## config.mk

```make
export PLATFORM = ihp-sg13g2
export DESIGN_NAME = fp16_alu_flat
export DESIGN_NICKNAME = d
export VERILOG_FILES = /design/src/rtl/fp16_alu_pkg.sv /design/src/rtl/fp16_alu_if.sv /design/src/rtl/fp16_alu_round_pack.sv /design/src/rtl/fp16_alu.sv /design/src/flat_wrapper.sv
export SDC_FILE = /design/constraint.sdc
export NUM_CORES = 1
export LEC_CHECK = 0
export BUFFER_PORTS_ARGS = -buffer_cell sg13g2_buf_2
export CORE_MARGIN = 20
export CORE_UTILIZATION = 53
export DETAILED_ROUTE_END_ITERATION = 8
export PLACE_DENSITY = 0.74
export RECOVER_POWER = 50
export SETUP_SLACK_MARGIN = 0.05
export SLEW_MARGIN = 20
export SYNTH_ARGS = -nofsm -noshare
export SYNTH_HDL_FRONTEND = slang
export SYNTH_HIERARCHICAL = 1
export SYNTH_SLANG_ARGS = --single-unit
```

## constraint.sdc

```tcl
create_clock -name clk -period 11.28 [get_ports clk]
set_input_delay 0.564 -clock clk [delete_from_list [all_inputs] [get_ports clk]]
set_output_delay 0.564 -clock clk [all_outputs]
set_load 0.02 [all_outputs]
```

## src/rtl/fp16_alu_pkg.sv

```systemverilog
`default_nettype none
// ============================================================================
// Module   : fp16_pkg
// Brief    : binary16 field widths, constants, op encoding and classifiers.
// Revision : 1.0
// ============================================================================
package fp16_pkg;

  localparam int EXP_W = 5;
  localparam int MAN_W = 10;
  localparam int BIAS  = 15;

  localparam logic [15:0] FP16_POS_ONE = 16'h3C00;
  localparam logic [15:0] FP16_NEG_ONE = 16'hBC00;
  localparam logic [15:0] FP16_QNAN    = 16'h7E00;
  localparam logic [15:0] FP16_POS_INF = 16'h7C00;

  localparam logic OP_MUL = 1'b0;
  localparam logic OP_ADD = 1'b1;

  typedef struct packed {
    logic             sign;
    logic [EXP_W-1:0] expo;
    logic [MAN_W-1:0] man;
  } fp16_t;

  // Subnormals count as zero: this unit flushes them on input.
  function automatic logic is_zero(input logic [15:0] x);
    return x[14:10] == 5'd0;
  endfunction

  function automatic logic is_inf(input logic [15:0] x);
    return (x[14:10] == 5'h1F) && (x[9:0] == 10'd0);
  endfunction

  function automatic logic is_nan(input logic [15:0] x);
    return (x[14:10] == 5'h1F) && (x[9:0] != 10'd0);
  endfunction

endpackage
`default_nettype wire

```

## src/rtl/fp16_alu_if.sv

```systemverilog
`default_nettype none
// ============================================================================
// Module   : fp16_alu_if
// Brief    : Operand/result bundle between a caller and fp16_alu.
// Revision : 1.0
// ============================================================================
interface fp16_alu_if;
  logic        en;
  logic        op;
  logic [15:0] a;
  logic [15:0] b;
  logic [15:0] result;
  logic        valid;

  modport master (output en, op, a, b, input result, valid);
  modport slave  (input en, op, a, b, output result, valid);
endinterface
`default_nettype wire

```

## src/rtl/fp16_alu_round_pack.sv

```systemverilog
`default_nettype none
// ============================================================================
// Module   : fp16_round_pack
// Brief    : Rounds a normalised significand, packs binary16, handles
//            overflow to Inf and flush-to-zero. FP16_ALU_ROUND_EN selects
//            round-to-nearest-even; otherwise truncation.
// Revision : 1.0
// ============================================================================
module fp16_round_pack
  import fp16_pkg::*;
(
  input  logic              sign,
  input  logic signed [7:0] exp_unb,
  input  logic [13:0]       sig,      // {1.fraction[10:0], guard, round, sticky}
  output logic [15:0]       fp_out
);

  logic [11:0]       w_man;
  logic signed [8:0] w_exp_b;

`ifdef FP16_ALU_ROUND_EN
  logic w_inc;
  assign w_inc = sig[2] & (sig[1] | sig[0] | sig[3]);
  assign w_man = {1'b0, sig[13:3]} + {11'd0, w_inc};
`else
  logic w_unused_grs;
  assign w_unused_grs = |sig[2:0];
  assign w_man        = {1'b0, sig[13:3]};
`endif

  // A carry out of rounding leaves 1.000..0 one binade higher.
  assign w_exp_b = $signed({exp_unb[7], exp_unb}) + $signed(9'(BIAS))
                 + $signed({8'd0, w_man[11]});

  always_comb begin
    fp_out = {sign, 15'd0};
    if (sig[13]) begin
      if (w_exp_b >= 9'sd31)
        fp_out = {sign, FP16_POS_INF[14:0]};
      else if (w_exp_b > 9'sd0)
        fp_out = {sign, w_exp_b[4:0], w_man[11] ? w_man[10:1] : w_man[9:0]};
    end
  end

endmodule
`default_nettype wire

```

## src/rtl/fp16_alu.sv

```systemverilog
`default_nettype none
// ============================================================================
// Module   : fp16_alu
// Brief    : Registered binary16 multiply/add, one result per enabled cycle.
//            FP16_ALU_ROUND_EN enables round-to-nearest-even.
// Revision : 1.0
// ============================================================================
module fp16_alu
  import fp16_pkg::*;
(
  input  logic      clk,
  input  logic      reset,
  fp16_alu_if.slave bus
);

  localparam logic signed [7:0] c_bias8 = 8'(BIAS);

  fp16_t w_a, w_b;
  assign w_a = bus.a;
  assign w_b = bus.b;

  // Multiply path
  logic [21:0]       w_prod;
  logic              w_mul_sign;
  logic signed [7:0] w_mul_exp;
  logic [13:0]       w_mul_sig;

  assign w_prod     = 22'({1'b1, w_a.man}) * 22'({1'b1, w_b.man});
  assign w_mul_sign = w_a.sign ^ w_b.sign;
  assign w_mul_exp  = $signed({3'b0, w_a.expo}) + $signed({3'b0, w_b.expo})
                    - c_bias8 - c_bias8 + $signed({7'b0, w_prod[21]});
  assign w_mul_sig  = w_prod[21] ? {w_prod[21:9], |w_prod[8:0]}
                                 : {w_prod[20:8], |w_prod[7:0]};

  // Add path: align the smaller magnitude, keep guard/round/sticky
  logic              w_a_big;
  fp16_t             w_big, w_small;
  logic [4:0]        w_ediff, w_shamt;
  logic [27:0]       w_shifted;
  logic [13:0]       w_small_al, w_big_ext;
  logic [14:0]       w_sum;
  logic [3:0]        w_lz;
  logic              w_add_sign;
  logic signed [7:0] w_add_exp;
  logic [13:0]       w_add_sig;

  assign w_a_big    = w_a[14:0] >= w_b[14:0];
  assign w_big      = w_a_big ? w_a : w_b;
  assign w_small    = w_a_big ? w_b : w_a;
  assign w_ediff    = w_big.expo - w_small.expo;
  assign w_shamt    = (w_ediff > 5'd14) ? 5'd15 : w_ediff;
  assign w_shifted  = {1'b1, w_small.man, 17'd0} >> w_shamt;
  assign w_small_al = {w_shifted[27:15], w_shifted[14] | (|w_shifted[13:0])};
  assign w_big_ext  = {1'b1, w_big.man, 3'b0};
  assign w_sum      = (w_a.sign ^ w_b.sign) ? ({1'b0, w_big_ext} - {1'b0, w_small_al})
                                            : ({1'b0, w_big_ext} + {1'b0, w_small_al});

  always_comb begin
    w_lz = 4'd14;
    for (int i = 0; i < 14; i++)
      if (w_sum[i]) w_lz = 4'(13 - i);
  end

  assign w_add_sig  = w_sum[14] ? {w_sum[14:2], w_sum[1] | w_sum[0]}
                                : (w_sum[13:0] << w_lz);
  assign w_add_exp  = w_sum[14] ? ($signed({3'b0, w_big.expo}) - c_bias8 + 8'sd1)
                                : ($signed({3'b0, w_big.expo}) - c_bias8 - $signed({4'b0, w_lz}));
  // Exact cancellation yields +0 regardless of operand signs.
  assign w_add_sign = (w_sum == 15'd0) ? 1'b0 : w_big.sign;

  logic [15:0] w_packed;

  fp16_round_pack u_round_pack (
    .sign    ((bus.op == OP_MUL) ? w_mul_sign : w_add_sign),
    .exp_unb ((bus.op == OP_MUL) ? w_mul_exp  : w_add_exp),
    .sig     ((bus.op == OP_MUL) ? w_mul_sig  : w_add_sig),
    .fp_out  (w_packed)
  );

  // NaN / Inf / zero operands bypass the arithmetic datapath.
  logic        w_special;
  logic [15:0] w_spec_val;

  always_comb begin
    w_special  = 1'b1;
    w_spec_val = FP16_QNAN;
    if (is_nan(bus.a) || is_nan(bus.b)) begin
      w_spec_val = FP16_QNAN;
    end else if (bus.op == OP_MUL) begin
      if ((is_inf(bus.a) && is_zero(bus.b)) || (is_zero(bus.a) && is_inf(bus.b)))
        w_spec_val = FP16_QNAN;
      else if (is_inf(bus.a) || is_inf(bus.b))
        w_spec_val = {w_mul_sign, FP16_POS_INF[14:0]};
      else if (is_zero(bus.a) || is_zero(bus.b))
        w_spec_val = {w_mul_sign, 15'd0};
      else
        w_special = 1'b0;
    end else begin
      if (is_inf(bus.a) && is_inf(bus.b))
        w_spec_val = (w_a.sign == w_b.sign) ? bus.a : FP16_QNAN;
      else if (is_inf(bus.a))
        w_spec_val = bus.a;
      else if (is_inf(bus.b))
        w_spec_val = bus.b;
      else if (is_zero(bus.a) && is_zero(bus.b))
        w_spec_val = {w_a.sign & w_b.sign, 15'd0};
      else if (is_zero(bus.a))
        w_spec_val = bus.b;
      else if (is_zero(bus.b))
        w_spec_val = bus.a;
      else
        w_special = 1'b0;
    end
  end

  logic [15:0] r_result;
  logic        r_valid;

  always_ff @(posedge clk) begin
    if (reset) begin
      r_result <= 16'h0000;
      r_valid  <= 1'b0;
    end else begin
      r_valid <= bus.en;
      if (bus.en)
        r_result <= w_special ? w_spec_val : w_packed;
    end
  end

  assign bus.result = r_result;
  assign bus.valid  = r_valid;

endmodule
`default_nettype wire

```

## src/flat_wrapper.sv

```systemverilog
// flat-port wrapper written by rule: the top's interface ports become plain ports
module fp16_alu_flat import fp16_pkg::*;
  (clk, reset, bus_en, bus_op, bus_a, bus_b, bus_result, bus_valid);
  fp16_alu_if bus_i ();
  input  logic clk;
  input  logic reset;
  input wire logic [$bits(bus_i.en)-1:0] bus_en;
  input wire logic [$bits(bus_i.op)-1:0] bus_op;
  input wire logic [$bits(bus_i.a)-1:0] bus_a;
  input wire logic [$bits(bus_i.b)-1:0] bus_b;
  output wire logic [$bits(bus_i.result)-1:0] bus_result;
  output wire logic [$bits(bus_i.valid)-1:0] bus_valid;
  assign bus_i.en = bus_en;
  assign bus_i.op = bus_op;
  assign bus_i.a = bus_a;
  assign bus_i.b = bus_b;
  assign bus_result = bus_i.result;
  assign bus_valid = bus_i.valid;
  fp16_alu u_core (.clk(clk), .reset(reset), .bus(bus_i));
endmodule
```

==> results of run 1 <==
[worst min path at each step]
stage,end,slack (ps)
2_1_floorplan,u_core/bus.result[9],340
3_3_place_gp,u_core/bus.result[9],300
3_5_place_dp,u_core/bus.result[9],300
4_1_cts,u_core/bus.result[9],320
5_1_grt,u_core/bus.result[7],340
6_report,u_core/bus.result[5],320
[registers in the layout, summed over array words and instances (netlist names)]
| name | count |
|---|---|
| u_core/bus.valid | 1 |
| u_core/bus.result | 16 |
[critical path: cells and delay by family]
family | cells | cell delay [ps]
AOI/OAI and AO/OA | 15 | 3540
and+or+nand+nor | 17 | 2560
buffers and inverters | 6 | 820
[final cells by class]
cell class | instances | area, sq um | share of cell area (%)
timing repair buffer | 225 | 1700 | 7.60
multi-input combinational | 1846 | 19000 | 85.2
sequential | 17 | 833 | 3.73
clock inverter | 3 | 16.3 | 0.0731
inverter | 91 | 517 | 2.32
tie | 17 | 123 | 0.553
clock buffer | 5 | 118 | 0.528
[report_power, final]
part	total [mW]	internal (mW)	switching (mW)
combinational	1.25	0.485	0.767
sequential	0.0915	0.0895	0.00198
clock	0.0512	0.0334	0.0168
[metal layers]
metal / part of all wire [%] / wire, microns / GRT usage (%)
Metal5: 0.58 / 339 / 0.0560
Metal3: 42 / 24200 / 17.8
Metal2: 46 / 26900 / 30.7
Metal4: 12 / 6830 / 1.42
[stage by stage]
step / total power [mW] / hold slack (ps) / utilization, % / area, sq um
detailed placement: 1.32 / 302 / 52.4 / 22200
finish: 1.39 / 316 / 52.6 / 22300
global placement: 1.29 / 304 / 52.4 / 22200
floorplan: 1.10 / 343 / - / 23100
global route: 1.53 / 341 / 52.6 / 22300
CTS: 1.38 / 316 / 52.7 / 22400
==> impl_results.md, run 1 <==
- Worst setup path endpoint: u_core/bus.result[9]
- Number of post-CTS setup repair buffers: 0
- Largest net degree at the start of global routing: 9
- Rows: 54
- Initial Util: 54.3%
- Clock tree from TritonCTS: done
- Antenna diode instance count: 0
- Number of antenna violations at the first check in global routing: 0
- Total Neg Setup Slack: 0 ps
- # hold bufs at CTS: 0
- I/O pins: 53
- Post-CTS Resized: 0
- Data required time of the worst path: 11290 ps
- Number of placed instances with taps included: 2196
- Number of DRC violations after detailed-routing iteration 0: 1533
- Commonest cells after routing, fill and taps aside: nand2_1, o21ai_1, buf_1, nor2_1, a21oi_1
- Number of cells on the worst reg-to-reg path: 3
- Worst reg2reg startpoint: u_core/bus.result[12]
- Area added between synthesis and finish: -3.08%
- Worst hold-check path type: reg2reg
- Total power per unit cell area: 62.5 nW/um^2
- Number of endpoints with negative hold slack in the final report: 0
- Congestion Overflow GR: 0
- Maximum operating frequency: 134 MHz
- Source of the worst hold timing path: u_core/bus.result[5]
- Slowest cell on the critical path: a221oi_1
- Average wire per cell in the routed design: 26.4 microns
- Worst IR Drop VDD: 3790 uV
- Slew Limit Fails: 0
- Overall routing resource usage: 12.1%
- Post-synthesis area per instance: 10.3 sq um
- Total of fill cells in the finished design: 2678
- Worst-case clock skew: 0 ps
- Ratio of cells with drive above 1 in the final layout: 3.72%
- Setup repair after global routing missed its margin: no
- Number of global-route vias before repair: 14380
- NumNets Final: 2239
- Die boundary width: 248 microns
- Post-synthesis cell count: 2237
- Critical path's largest stage delay: 450 ps
- Clock slew at reported path FFs: 20 ps
- Most used cell along the critical path: a221oi_1
- Total of buffers placed on input and output ports: 52
- Period Utilization, post-route: 66.2%
- CTS H-tree lvls: 2
- Leakage: 1320 nW
- Number of synthesis warnings: 5
- Routed Wire Length: 58.3 mm
- Launching element of the worst setup path: bus_a[2]
- Maximum fanout along the worst path: 8
- Wire length of the first global-routing pass: 91.5 mm
- Worst Max-Slew Pin Slew: 535 ps
- Clock tree buffer depth: 2
- Number of detailed-routing iterations run before antenna repair: 5
- Vias per std cell: 7.22
- # Max-Cap Violations: 0
- Final WS setup: 3810 ps
- Clock latency on the worst-skew pair: 140 ps
- Combined area of all synthesized cells: 23000 sq um
- Number of max-fanout violations in the final report: 0
- Placer's final routability congestion estimate: 0.616
- Area enclosed by the die boundary: 61700 sq um
- Area of the core: 42400 sq um
- Path type of the worst setup path: in2reg
- Critical Path Source Type: input pin
- Endpoint of the worst-slack reg-to-reg timing path: u_core/bus.result[12]
- Overall die height: 248 microns
- HPWL after detailed placement: 49.1 mm
- Num tapcells: 0
- Max_slew headroom: 78.7%
- Count of non-filler cells in the finished layout: 2204
- Finish-stage setup viols: 0
- DRC violations left: 0
- Kind of end point of the critical path: flip-flop
- Status: complete, no violations
- Routed vias: 15912
- Clock root buffer: buf_8
- Minimum clock period: 7470 ps
- Final antenna-violating net count: 0
- CTS sink count: 17
- Number of CTS-inserted buffers: 5
- Instance count along the most critical hold path: 2
- Setup slack of the worst register-to-register path: 10760 ps
- Most common library cell in the layout ignoring fill and taps: nand2_1
- Pre-CTS setup slack: 3990 ps
- Data arrival time at the worst-slack endpoint: 7480 ps
No activity file was read; power rests on OpenSTA's default activity.
==> run 2: changes to the inputs <==
PLACE_DENSITY = 0.77   (was 0.74)
clock period = 6.5 ns   (was 11.28 ns; I/O delays follow)
==> run 2 against run 1 <==
Net effect: sequential share of layout area down 0.094 points; sequential cell count unchanged; final area rose by 2.6%; register-to-register slack got worse by 4800 ps; cell count rose by 3.1%; routed wire length up 1.2%; combinational power rose by 81%; clock-buffer cell count did not move; critical path type unchanged; largest cell class unchanged.
==> impl_results.md, run 2 (synthesized netlist as in run 1, its figures left out) <==
- Status: complete, no violations
- Number of DRC violations after detailed-routing iteration 0: 1618
- Maximum operating frequency: 161 MHz
- Placer's final routability congestion estimate: 0.580
- Vias per std cell: 7.19
- Congestion Overflow GR: 0
- Maximum fanout along the worst path: 8
- Most common library cell in the layout ignoring fill and taps: nand2_1
- Worst reg2reg startpoint: u_core/bus.result[11]
- Minimum clock period: 6230 ps
- HPWL after detailed placement: 49.2 mm
- Final core area utilization: 54.0%
- Period Utilization, post-route: 95.8%
- Number of endpoints with negative hold slack in the final report: 0
- Number of detailed-routing iterations run before antenna repair: 5
- Flop pwr share: 6.3%
- Area added between synthesis and finish: -0.567%
- Worst IR Drop VDD: 3200 uV
- Overall routing resource usage: 12.0%
- Data required time of the worst path: 6510 ps
- Source of the worst hold timing path: reset
- Slew Limit Fails: 0
- Instance count along the most critical hold path: 2
- Critical Path Source Type: input pin
- Finish-stage setup viols: 0
- # Max-Cap Violations: 0
- Critical path's largest stage delay: 260 ps
- Path type of the worst setup path: in2reg
- Rows: 54
- Num tapcells: 0
- Routed length on Metal3: 24.9 mm
- Initial Util: 54.3%
- Cell-internal power: 1.08 mW
- # hold bufs at CTS: 0
- Non-Filler Cell Area, Final: 22900 sq um
- Worst Max-Slew Pin Slew: 439 ps
- Endpoint of the worst-slack reg-to-reg timing path: u_core/bus.result[11]
- Total of buffers placed on input and output ports: 52
- Total power per unit cell area: 110 nW/um^2
- I/O pins: 53
- Max_slew headroom: 82.5%
- Worst-case clock skew: 0 ps
- Clock slew at reported path FFs: 30 ps
- Routed length on Metal2: 26.9 mm
- Data arrival time at the worst-slack endpoint: 6240 ps
- Commonest cells after routing, fill and taps aside: nand2_1, buf_1, o21ai_1, nor2_1, a21oi_1
- CTS H-tree lvls: 2
- Antenna diode instance count: 0
- Number of max-fanout violations in the final report: 0
- CTS sink count: 17
- Number of antenna violations at the first check in global routing: 0
- Slowest cell on the critical path: or4_1
- Number of CTS-inserted buffers: 5
- Total chip power: 2.51 mW
- NumNets Final: 2308
- Number of flip-flops under the largest register name: 16
- Clock tree from TritonCTS: done
- Routed vias: 16349
- Number of cells on the worst reg-to-reg path: 3
- Setup slack of the worst register-to-register path: 5940 ps
- Highest metal layer with signal wires: Metal5
- Area enclosed by the die boundary: 61700 sq um
- Kind of end point of the critical path: flip-flop
- Proportion of power drawn by combinational gates: 90.1%
- Most used cell along the critical path: a221oi_1
- End point of the most critical hold path: u_core/bus.valid
- Routed Wire Length: 59.0 mm
- Wire length of the first global-routing pass: 91.7 mm
- Worst hold-check path type: in2reg
- Total Metal4 wirelength after detailed routing: 7.11 mm
- Clock root buffer: buf_8
- Net Sw Power: 1.43 mW
- Switching part of the total power: 56.9%
- Number of global-route vias before repair: 14446
- Largest net degree at the start of global routing: 9
- Overall die height: 248 microns
- Leakage: 1300 nW
- Post-DP Area: 22400 sq um
- Die boundary width: 248 microns
- Ratio of cells with drive above 1 in the final layout: 4.44%
- Area of the core: 42400 sq um
- Final antenna-violating net count: 0
- Clock group share of total power: 3.6%
- Average wire per cell in the routed design: 26.0 microns
- Clock latency on the worst-skew pair: 140 ps
- Worst hold slack after final layout: 319 ps
- Clock tree buffer depth: 2
- DRC violations left: 0
==> run 2: power by group through the flow <==
stage / registers, mW / logic, mW / clock network, mW
after floorplan: 0.165 / 1.74 / 0
after global placement: 0.160 / 2.10 / 0
after detailed placement: 0.160 / 2.17 / 0
after CTS: 0.159 / 2.18 / 0.0908
after global routing: 0.160 / 2.46 / 0.0965
final: 0.159 / 2.26 / 0.0908
==> run 2: timing repair <==
action,in CTS,in global routing
endpoints found under the setup margin,0,15
resized for setup,0,8
setup buffers,0,49
hold endpoints to repair,0,0
==> run 2: how the worst max path moves through the flow <==
stage | slack [ps] | from | depth (start not counted) | to
after global placement | 360 | bus_a[14] | 37 | u_core/bus.result[3]
final | 270 | bus_b[11] | 43 | u_core/bus.result[1]
after global routing | -40 | bus_b[5] | 44 | u_core/bus.result[3]
after CTS | 180 | bus_a[7] | 38 | u_core/bus.result[1]
after floorplan | 1220 | bus_b[13] | 45 | u_core/bus.result[9]
after detailed placement | 50 | bus_a[7] | 38 | u_core/bus.result[1]
==> run 2: metrics by stage <==
step	TNS, ps	setup slack (ps)	std cells
2_1_floorplan	0	1220	2253
3_3_place_gp	0	355	2216
3_5_place_dp	0	45.3	2216
4_1_cts	0	180	2224
5_1_grt	-112	-40.1	2273
6_report	0	272	2273
==> run 2: per-layer routing <==
layer / track usage (%) / vias to the layer above
Metal1: - / 7708
Metal4: 1.04 / 33
Metal3: 18.1 / 1181
Metal5: 0 / -
Metal2: 30.4 / 7427
==> run 2: critical path: cells and delay by family <==
family,cells,cell delay [ps]
AOI/OAI and AO/OA,17,2380
and+or+nand+nor,17,2260
buffers and inverters,8,1060
xor gates and xnor gates,1,180
==> run 2: area by class of cell <==
class | count | area, sq um
Inverter | 91 | 517
Clock buffer | 5 | 118
Timing Repair Buffer | 294 | 2250
Sequential cell | 17 | 833
Clock inverter | 3 | 16.3
Tie cell | 17 | 123
Fill cell | 2610 | 19500
Multi-Input combinational cell | 1846 | 19000
==> run 3: changes to the inputs <==
==> constraint.sdc (replaced) <==
create_clock -name clk -period 6.5 [get_ports clk]
set_input_delay 0.975 -clock clk [delete_from_list [all_inputs] [get_ports clk]]
set_output_delay 0.975 -clock clk [all_outputs]
set_load 0.02 [all_outputs]
==> run 3 against run 2 <==
Net effect: the flow now finishes with violations (negative setup slack); power rose by 5.7%; clock-buffer cell count did not move; sequential cell count is the same; largest power group unchanged; highest routed layer unchanged.
==> impl_results.md, run 3 (synthesized netlist as in run 1, its figures left out) <==
- Kind of end point of the critical path: flip-flop
- CTS sink count: 17
- Maximum fanout along the worst path: 8
- Routed Wire Length: 62.3 mm
- # hold bufs at CTS: 0
- Max_slew headroom: 79.6%
- Worst hold-check path type: reg2reg
- Number of endpoints with negative hold slack in the final report: 0
- Worst IR Drop VDD: 3080 uV
- Overall routing resource usage: 12.3%
- Count of non-filler cells in the finished layout: 2367
- FF+latch area: 833 sq um
- Area of the core: 42400 sq um
- HPWL after detailed placement: 50.0 mm
- Most common library cell in the layout ignoring fill and taps: buf_1
- Num tapcells: 0
- Vias per std cell: 7.20
- Setup slack of the worst register-to-register path: 5950 ps
- Largest net degree at the start of global routing: 9
- Period Utilization, post-route: 101%
- Overall die height: 248 microns
- Routed vias: 17042
- Maximum operating frequency: 152 MHz
- End point of the most critical hold path: u_core/bus.result[9]
- Number of global-route vias before repair: 14423
- Rows: 54
- Clock tree from TritonCTS: done
- Clock root buffer: buf_8
- Leakage: 1260 nW
- Critical Path Source Type: input pin
- Clock tree buffer depth: 2
- Congestion Overflow GR: 0
- Initial Util: 54.3%
- Number of placed instances with taps included: 2238
- Status: finished, violations left
- Setup repair after global routing missed its margin: yes
- Number of cells on the worst reg-to-reg path: 3
- # Max-Cap Violations: 0
- Total chip power: 2.65 mW
- Multi-input gate area in the final layout: 19200 sq um
- Worst Max-Slew Pin Slew: 512 ps
- Number of CTS-inserted buffers: 5
- NumNets Final: 2402
- Path type of the worst setup path: in2reg
- Post-DP Area: 22500 sq um
- Number of max-fanout violations in the final report: 0
- Clock slew at reported path FFs: 30 ps
- Total power per unit cell area: 111 nW/um^2
- Final antenna-violating net count: 0
- Placer's final routability congestion estimate: 0.640
- Average wire per cell in the routed design: 26.3 microns
- Total of fill cells in the finished design: 2511
- Minimum clock period: 6580 ps
- Worst-case clock skew: 0 ps
- CTS H-tree lvls: 2
- Source of the worst hold timing path: u_core/bus.result[9]
- Number of detailed-routing iterations run before antenna repair: 5
- Slowest cell on the critical path: a221oi_1
- Data required time of the worst path: 6520 ps
- Slew Limit Fails: 0
- CP delay by family, top: compound AO/OA/AOI/OAI gates
- Ratio of cells with drive above 1 in the final layout: 7.18%
- Antenna diode instance count: 0
- I/O pins: 53
- Number of antenna violations at the first check in global routing: 0
- Violations in the final reports: negative setup slack
- Non-Filler Cell Area, Final: 24000 sq um
- Critical path's largest stage delay: 240 ps
- Die boundary width: 248 microns
- Instance count along the most critical hold path: 2
- Endpoint of the worst-slack reg-to-reg timing path: u_core/bus.result[12]
- DRC violations left: 0
- Data arrival time at the worst-slack endpoint: 6590 ps
- Worst reg2reg startpoint: u_core/bus.result[12]
- Number of DRC violations after detailed-routing iteration 0: 1879
- Number of flip-flops under the largest register name: 16
- Final WS setup: -78.2 ps
- Commonest cells after routing, fill and taps aside: buf_1, nand2_1, o21ai_1, nor2_1, a21oi_1
- Area enclosed by the die boundary: 61700 sq um
- Critical path buffer and inverter count: 13
- Wire length of the first global-routing pass: 93.4 mm
- Total of buffers placed on input and output ports: 52
- Clock latency on the worst-skew pair: 140 ps
- Finish-stage setup viols: 11
- Area added between synthesis and finish: 4.11%
[run 3: cell count changes in the layout (fill, tap and decap cells not counted), sizes merged]
| cell | delta |
|---|---|
| buf | +94 |
[run 3: worst max path at each step]
stage | startpoint | endpoint | slack, ps | cells past startpoint
2_1_floorplan | bus_b[13] | u_core/bus.result[9] | 570 | 45
3_3_place_gp | bus_b[5] | u_core/bus.result[5] | -40 | 41
3_5_place_dp | bus_b[5] | u_core/bus.result[1] | -330 | 40
4_1_cts | bus_b[5] | u_core/bus.result[0] | 60 | 40
5_1_grt | bus_a[6] | u_core/bus.result[0] | -380 | 45
6_report | bus_a[6] | u_core/bus.result[0] | -80 | 45
[run 3: timing repair]
item	4_1_cts	5_1_grt
pin swaps	11	98
setup buffers	15	106
resized for setup	5	75
gates cloned	0	0
setup endpoints to repair	14	15
[run 3: where the power goes]
| group | switching [mW] | internal (mW) |
|---|---|---|
| clock | 0.0318 | 0.0580 |
| combinational | 1.47 | 0.937 |
| sequential | 0.00344 | 0.155 |
| total | 1.50 | 1.15 |
[run 3: cell type report]
class,count,share of cell area [%]
multi-input combinational,1846,79.9
timing repair buffer,388,13.4
sequential,17,3.47
inverter,91,2.16
tie,17,0.514
clock buffer,5,0.492
clock inverter,3,0.0681
[run 3: worst min-delay path: stages, from the launching register on]
cell      delay [ps]
dfrbpq_1         170
nand2b_1          40
a21oi_1           50
[run 3: per-stage QoR]
stage / hold WS (ps) / util, % / worst slack [ps] / setup TNS [ps]
after floorplan: 343 / - / 570 / 0
after global placement: 298 / 53.1 / -44.5 / -289
after detailed placement: 305 / 53.1 / -325 / -3720
after CTS: 313 / 53.8 / 58.5 / 0
after global routing: 335 / 56.5 / -380 / -4520
final: 308 / 56.5 / -78.2 / -653
[run 3: layer usage]
metal / vias to the layer above / share of wire [%] / wire length (microns) / GRT usage, %
Metal5: - / 0.35 / 216 / 0
Metal4: 50 / 14 / 8940 / 1.78
Metal3: 1379 / 40 / 25000 / 17.7
Metal2: 7716 / 45 / 28100 / 31.5
Metal1: 7897 / - / - / -
